### config.mk
export PLATFORM = ihp-sg13g2
export DESIGN_NAME = alu_seq_ctrl
export DESIGN_NICKNAME = d
export VERILOG_FILES = /design/src/rtl/alu_seq_ctrl.sv
export SDC_FILE = /design/constraint.sdc
export NUM_CORES = 1
export LEC_CHECK = 0
export ABC_AREA = 1
export BUFFER_PORTS_ARGS = -buffer_cell sg13g2_buf_2
export CAP_MARGIN = 15
export CORE_ASPECT_RATIO = 1.1
export CORE_UTILIZATION = 28
export CTS_BUF_LIST = sg13g2_buf_4 sg13g2_buf_8
export DETAILED_ROUTE_END_ITERATION = 8
export GPL_TIMING_DRIVEN = 0
export PLACE_DENSITY = 0.52
export SLEW_MARGIN = 20
export SYNTH_ARGS = -nofsm -noshare
export SYNTH_HDL_FRONTEND = slang
export SYNTH_SLANG_ARGS = --single-unit
### constraint.sdc
create_clock -name clk -period 1.2 [get_ports clk]
set_input_delay 0.12 -clock clk [delete_from_list [all_inputs] [get_ports clk]]
set_output_delay 0.12 -clock clk [all_outputs]
set_load 0.1 [all_outputs]
### src/rtl/alu_seq_ctrl.sv
// rtl/alu_seq_ctrl.sv - ALU execute-stage sequencer with background DIVU timing.
// Optional HI/LO read interlock against an in-flight divide: HILO_INTERLOCK_EN.
module alu_seq_ctrl #(
  parameter int DIV_CYCLES = 32
) (
  input  logic       clk,
  input  logic       reset,
  input  logic       req,
  input  logic [5:0] funct,
  output logic       ready,
  output logic [5:0] sel_out,
  output logic       done,
  output logic       err,
  output logic       div_start,
  output logic       div_busy,
  output logic       hilo_we
);

  localparam logic [5:0] F_AND  = 6'b100100;
  localparam logic [5:0] F_OR   = 6'b100101;
  localparam logic [5:0] F_ADD  = 6'b100000;
  localparam logic [5:0] F_SUB  = 6'b100010;
  localparam logic [5:0] F_SLT  = 6'b101010;
  localparam logic [5:0] F_SLL  = 6'b000000;
  localparam logic [5:0] F_DIVU = 6'b011011;
  localparam logic [5:0] F_MFHI = 6'b010000;
  localparam logic [5:0] F_MFLO = 6'b010010;
  localparam logic [5:0] SEL_ZERO = 6'b111111;

  localparam logic [7:0] CNT_LOAD = 8'(DIV_CYCLES - 1);

`ifdef HILO_INTERLOCK_EN
  localparam bit INTERLOCK = 1'b1;
`else
  localparam bit INTERLOCK = 1'b0;
`endif

  typedef enum logic {
    S_IDLE,
    S_RUN
  } div_state_t;

  div_state_t state, state_nx;
  logic [7:0] cnt, cnt_nx;

  logic is_divu;
  logic is_mf;
  logic supported;
  logic accept;
  logic accept_single;

  always_comb begin
    supported = 1'b0;
    case (funct)
      F_AND, F_OR, F_ADD, F_SUB, F_SLT, F_SLL,
      F_DIVU, F_MFHI, F_MFLO: supported = 1'b1;
      default:                supported = 1'b0;
    endcase
  end

  assign is_divu = (funct == F_DIVU);
  assign is_mf   = (funct == F_MFHI) || (funct == F_MFLO);

  assign div_busy = (state == S_RUN);

  // Only a second DIVU (and HI/LO reads when interlocked) must wait for the divider.
  assign ready = !div_busy || !(is_divu || (INTERLOCK && is_mf));

  assign accept        = req && ready;
  assign accept_single = accept && !is_divu;

  always_comb begin
    state_nx  = state;
    cnt_nx    = cnt;
    div_start = 1'b0;
    hilo_we   = 1'b0;
    case (state)
      S_IDLE: begin
        if (accept && is_divu) begin
          state_nx = S_RUN;
          cnt_nx   = CNT_LOAD;
        end
      end
      S_RUN: begin
        // Counter only sits at its load value in the first RUN cycle.
        div_start = (cnt == CNT_LOAD);
        if (cnt == 8'd0) begin
          hilo_we  = 1'b1;
          state_nx = S_IDLE;
        end else begin
          cnt_nx = cnt - 8'd1;
        end
      end
      default: begin
        state_nx = S_IDLE;
        cnt_nx   = 8'd0;
      end
    endcase
  end

  always_ff @(posedge clk) begin
    if (reset) begin
      state   <= S_IDLE;
      cnt     <= 8'd0;
      sel_out <= SEL_ZERO;
      done    <= 1'b0;
      err     <= 1'b0;
    end else begin
      state <= state_nx;
      cnt   <= cnt_nx;
      done  <= accept_single;
      err   <= accept_single && !supported;
      if (accept_single) begin
        sel_out <= supported ? funct : SEL_ZERO;
      end
    end
  end

endmodule

==> results of run 1 <==
-- where the power goes --
part | switching (mW) | internal [mW]
registers | 0.00601 | 0.767
clock network | 0.140 | 0.160
logic | 0.105 | 0.0348
total | 0.251 | 0.962
-- cells by family after synthesis --
| kind of cell | share of synthesized area [%] |
|---|---|
| buf+inv | 6.21 |
| simple gates | 26.6 |
| flops | 50.9 |
| compound gates | 15.9 |
| other cells | 0.443 |
-- cell usage in the layout, fill, tap and decap left out --
master    synthesis  routed
buf_8             0       1
nor3_1            3       1
buf_1             2       8
and2_1            1       1
dfrbpq_1         17      16
dfrbpq_2          0       1
inv_1            16      17
inv_2             0       1
nor3_2            0       2
nor2b_1           1       1
nand4_1           2       2
nand2_2           2       2
a21oi_1          13      13
o21ai_1          11      11
buf_4             0       6
nor2_1            6       5
a21o_1            1       1
nand2_1          30      30
buf_2             0      18
nor2_2            2       3
a21oi_2           2       2
nand3_1           7       7
inv_4             0       1
tiehi             1      17
-- path summary, 6_finish.rpt --
kind,to,slack [ns],cells after the start
worst max register to register,cnt[6]$_SDFFE_PP0P_,0.10,7
worst min register to register,cnt[7]$_SDFFE_PP0P_,0.30,2
worst min-delay path,sel_out[3]$_SDFFE_PP1P_,0.15,3
worst max-delay path,div_start,0.09,4
-- flip-flops by register name, summed over array words and instances, names as in the netlist --
| signal | cells |
|---|---|
| div_busy | 1 |
| done | 1 |
| err | 1 |
| sel_out | 6 |
| cnt | 8 |
-- area by class of cell --
class                   instances  area (µm²)
tie cells                      17         123
flip-flops and latches         17         835
plain buffers                   2        14.5
repair buffers                 26         245
clock buffers                   5        72.6
inverters                      16        94.3
clock inverters                 3        16.3
fillers                       373        3370
multi-input cells              81         713
-- per-layer routing --
layer / track usage (%) / vias up / part of all wire, %
Metal3: 6.25 / 14 / 46
Metal1: - / 476 / -
Metal5: 0 / - / 0
Metal4: 0 / 0 / 1.4
Metal2: 9.63 / 376 / 52
-- metrics by stage --
stage,setup TNS [ns],std cells
after CTS,0,162
final,0,167
after floorplan,-0.444,133
after global routing,-0.0238,167
after global placement,0,153
after detailed placement,0,154
-- what timing repair did --
| action | 4_1_cts | 5_1_grt |
|---|---|---|
| resized for setup | 0 | 3 |
| endpoints found under the hold margin | 0 | 0 |
| setup buffers | 0 | 5 |
| endpoints found under the setup margin | 0 | 4 |
-- worst register-to-register path, stage by stage (launching register included) --
cell and delay (ns):
dfrbpq_1 0.19, nor2_2 0.11, nand3_1 0.17, nor2_2 0.11, nand3_1 0.13, nand2_2 0.11, nand2_1 0.08, a21oi_2 0.07
==> results.cfg, run 1 <==
[timing]
fin_skew_ns = 0.00372
slew_headroom_pct = 91.4
fmax_ghz = 0.902
hold_viol_final = 0
fin_crit_sh_pct = 92.4
drv_fanout = 0
worst_slack_ns = 0.0915
setup_viol = 0
timing_max_transition_violations_final = 0
worst_hold_slack_ns = 0.147
min_period_ns = 1.11
worst_slew_pin_slew_ns = 0.216

[yosys]
synth_area_um2 = 1640
yosysSeqAreaShare_pct = 50.9
synth_common_cells = 30 x nand2_1, 17 x dfrbpq_1, 16 x inv_1
synthCells = 117
yosys.area.top_type = dfrbpq_1
yosysMostFrequentCell = nand2_1
yosys_warnings = 1
ys.flop_type = dfrbpq_1
yosysTopAreaCellShare_pct = 50.9
yosys_register_bits = 17
synth_cell_type_count = 17
postSynthAreaPerCell_um2 = 14.0
synthTopCellsByArea = dfrbpq_1 51%, nand2_1 13%, a21oi_1 7.2%

[routing]
antenna_left = 0
vias = 866
drtIter0Drc = 39
viasPerCell = 5.19
dr.pass1.iters = 4
routed_wl_um = 3130
wl_metal2_um = 1640
wl_metal4_um = 44
drc = 0
wl_per_cell_um = 18.7
wl_metal3_um = 1440

[clock_tree]
cts_buffers = 5
path_clk_slew_ns = 0.04
hold_buffers = 0
clock_path_buffers = 2
clock_sinks = 17
cts_root_buffer = buf_4
htreeDepth = 2
clk-insertion-delay-late_ns = 0.19
cts_tree = built

[place]
place_congestion = 0.493
dpl_cell_area_um2 = 1970
post-place-ws_ns = 0.117
io_buffer_count = 20
hpwl_um = 2410

[global_routing]
overflow = 0
antenna_found_initial = 0
grt_max_degree = 9
grt_pass1_wl_um = 5010
gr-usage-all-layers_pct = 3.87
grt_pass1_vias = 849

[floorplanning]
initial_core_util_pct = 29.9
rows = 20
die_area_um2 = 12400
ios = 21
core_area_um2 = 5480
die_w_um = 108
nWellTaps = 0
dieHeight_um = 115

[final_layout]
drive_gt1_share_pct = 22.2
area_growth_pct = 29.2
antennaDiodeCount = 0
fin_nets = 175
fin_util_pct = 38.6
final_area_um2 = 2110

[power]
total_power_mw = 1.21
ir_drop_uv = 4440
p_per_area_nw_per_um2 = 574
power_leakage_nw = 216

[worst_setup_path]
cp_slowest_stage_delay_ns = 0.20
path_cells = nor2_1 > nand4_1 > nor3_2 > buf_4
worstSetupPathType = reg2out
crit_path_start_kind = flop
worstReg2RegStart = cnt[0]$_SDFFE_PP0P_
crit_family = simple AND/OR/NAND/NOR gates
arrival_ns = 0.99
crit_fanout = 4
end_kind = primary output
required_ns = 1.08
worst-path-buf-inv = 1
slowest_stage = dfrbpq_1
cp-startpoint = cnt[5]$_SDFFE_PP0P_

[hold_path]
hold_path.class = in2reg
min_from = funct[3]

[flow_run]
cap_violations = 0

[run_status]
status = finished, final reports clean
Note: power is estimated with default switching activity, not from simulation.
==> run 2: changes to the inputs <==
--- a/config.mk
+++ b/config.mk
@@ -14,6 +14,7 @@
 export DETAILED_ROUTE_END_ITERATION = 8
 export GPL_TIMING_DRIVEN = 0
 export PLACE_DENSITY = 0.52
+export REMOVE_ABC_BUFFERS = 1
 export SLEW_MARGIN = 20
 export SYNTH_ARGS = -nofsm -noshare
 export SYNTH_HDL_FRONTEND = slang
==> run 2 against run 1 <==
Net effect:
- cell count is 3.6% lower
- clock skew shrank 0.00061 ns
- critical path depth is the same
- cell area down 2.4%
==> results.cfg, run 2 (synthesis gave the netlist of run 1 again) <==
[run_status]
status = finished, final reports clean

[final_layout]
drive_gt1_share_pct = 21.1
fin_nets = 169
top_regs = cnt: 8 flops, sel_out: 6 flops
fin_util_pct = 37.6
final_common_cell = nand2_1
final_area_um2 = 2060
area_growth_pct = 26.1
layout_common_cells = 30 x nand2_1, 18 x inv_1, 18 x buf_2, 17 x tiehi, 16 x dfrbpq_1
antennaDiodeCount = 0
fillers = 379
largest_reg_flops = 8
largest_register = cnt

[floorplanning]
initial_core_util_pct = 29.9
nWellTaps = 0
die_area_um2 = 12400
ios = 21
core_area_um2 = 5480
rows = 20
dieHeight_um = 115
die_w_um = 108

[timing]
min_period_ns = 1.11
hold_viol_final = 0
fin_skew_ns = 0.00312
setup_tns_ns = 0
fin_crit_sh_pct = 92.6
fmax_ghz = 0.900
setup_viol = 0
drv_fanout = 0
worst_hold_slack_ns = 0.134
timing_max_transition_violations_final = 0
rsz0062_at_grt = false
worst_slew_pin_slew_ns = 0.264
slew_headroom_pct = 89.5
worst_slack_ns = 0.0893

[routing]
drc = 0
routed_wl_um = 3000
wl_metal3_um = 1420
dr.pass1.iters = 4
wl_metal2_um = 1520
viasPerCell = 5.16
antenna_left = 0
vias = 831
wl_metal4_um = 65
wl_per_cell_um = 18.7
drtIter0Drc = 37

[global_routing]
gr-usage-all-layers_pct = 3.74
antenna_found_initial = 0
grt_max_degree = 9
overflow = 0
grt_pass1_vias = 848
grt_pass1_wl_um = 4900

[hold_path]
min_path_cells = 3
hold_path.class = in2reg
min_from = reset
hold_end = sel_out[2]$_SDFFE_PP1P_

[power]
p_per_area_nw_per_um2 = 585
ir_drop_uv = 3240
power_leakage_nw = 218

[clock_tree]
path_clk_slew_ns = 0.04
clock_path_buffers = 2
clk-insertion-delay-late_ns = 0.19
htreeDepth = 2
cts_root_buffer = buf_4
clock_sinks = 17
cts_buffers = 5
cts_tree = built

[worst_setup_path]
worstRegToRegCells = 7
regToRegEndpoint = cnt[5]$_SDFFE_PP0P_
arrival_ns = 0.99
worstSetupPathType = reg2out
crit_path_start_kind = flop
required_ns = 1.08
end_kind = primary output
worstReg2RegStart = cnt[0]$_SDFFE_PP0P_
crit_fanout = 4
rrSetupSlack_ns = 0.12

[place]
place_congestion = 0.515
post-place-ws_ns = 0.108
dpl_cell_area_um2 = 1930
hpwl_um = 2390
io_buffer_count = 20

[flow_run]
cap_violations = 0
[run 2: power by group]
| group | switching (mW) | internal [mW] |
|---|---|---|
| Combinational | 0.103 | 0.0313 |
| Sequential | 0.00577 | 0.767 |
| Clock | 0.138 | 0.160 |
[run 2: worst max-delay path, stage by stage (launching register included)]
cell and delay (ns):
dfrbpq_1 0.20, nor2_1 0.15, nand4_1 0.13, nor3_1 0.16
buf_8 0.15
[run 2: what timing repair did]
item                       CTS  global route
setup buffers                0             1
hold buffers                 0             0
setup endpoints to repair    2             2
resized for setup            6             1
pin swaps                    0             0
[run 2: area by class of cell]
type	count	area (µm²)	area share, %
tie cells	17	123	5.98
flip-flops and latches	17	835	40.5
inverters	16	88.9	4.31
clock buffers	5	72.6	3.52
multi-input cells	81	702	34.0
repair buffers	22	225	10.9
clock inverters	3	16.3	0.792
[run 2: worst max-delay path by stage]
| stage | from | cells after the start | to | slack (ns) |
|---|---|---|---|---|
| global route | cnt[0]$_SDFFE_PP0P_ | 4 | hilo_we | 0.0004 |
| detailed placement | div_busy$_SDFF_PP0_ | 5 | hilo_we | 0.11 |
| CTS | cnt[0]$_SDFFE_PP0P_ | 4 | hilo_we | 0.06 |
| global placement | div_busy$_SDFF_PP0_ | 5 | hilo_we | 0.10 |
| floorplan | div_busy$_SDFF_PP0_ | 7 | cnt[6]$_SDFFE_PP0P_ | -1.01 |
| finish | cnt[5]$_SDFFE_PP0P_ | 4 | div_start | 0.09 |
[run 2: per-stage QoR]
stage / total power, mW / instances
after floorplan: 0.875 / 131
after global placement: 0.911 / 151
after detailed placement: 0.914 / 152
after CTS: 1.22 / 160
after global routing: 1.26 / 161
final: 1.21 / 161
[run 2: layer usage]
metal | vias to the layer above | share of wire, % | GRT usage [%]
Metal3 | 17 | 47 | 6.40
Metal4 | 0 | 2.2 | 0
Metal5 | - | 0 | 0
Metal1 | 461 | - | -
Metal2 | 353 | 51 | 8.84
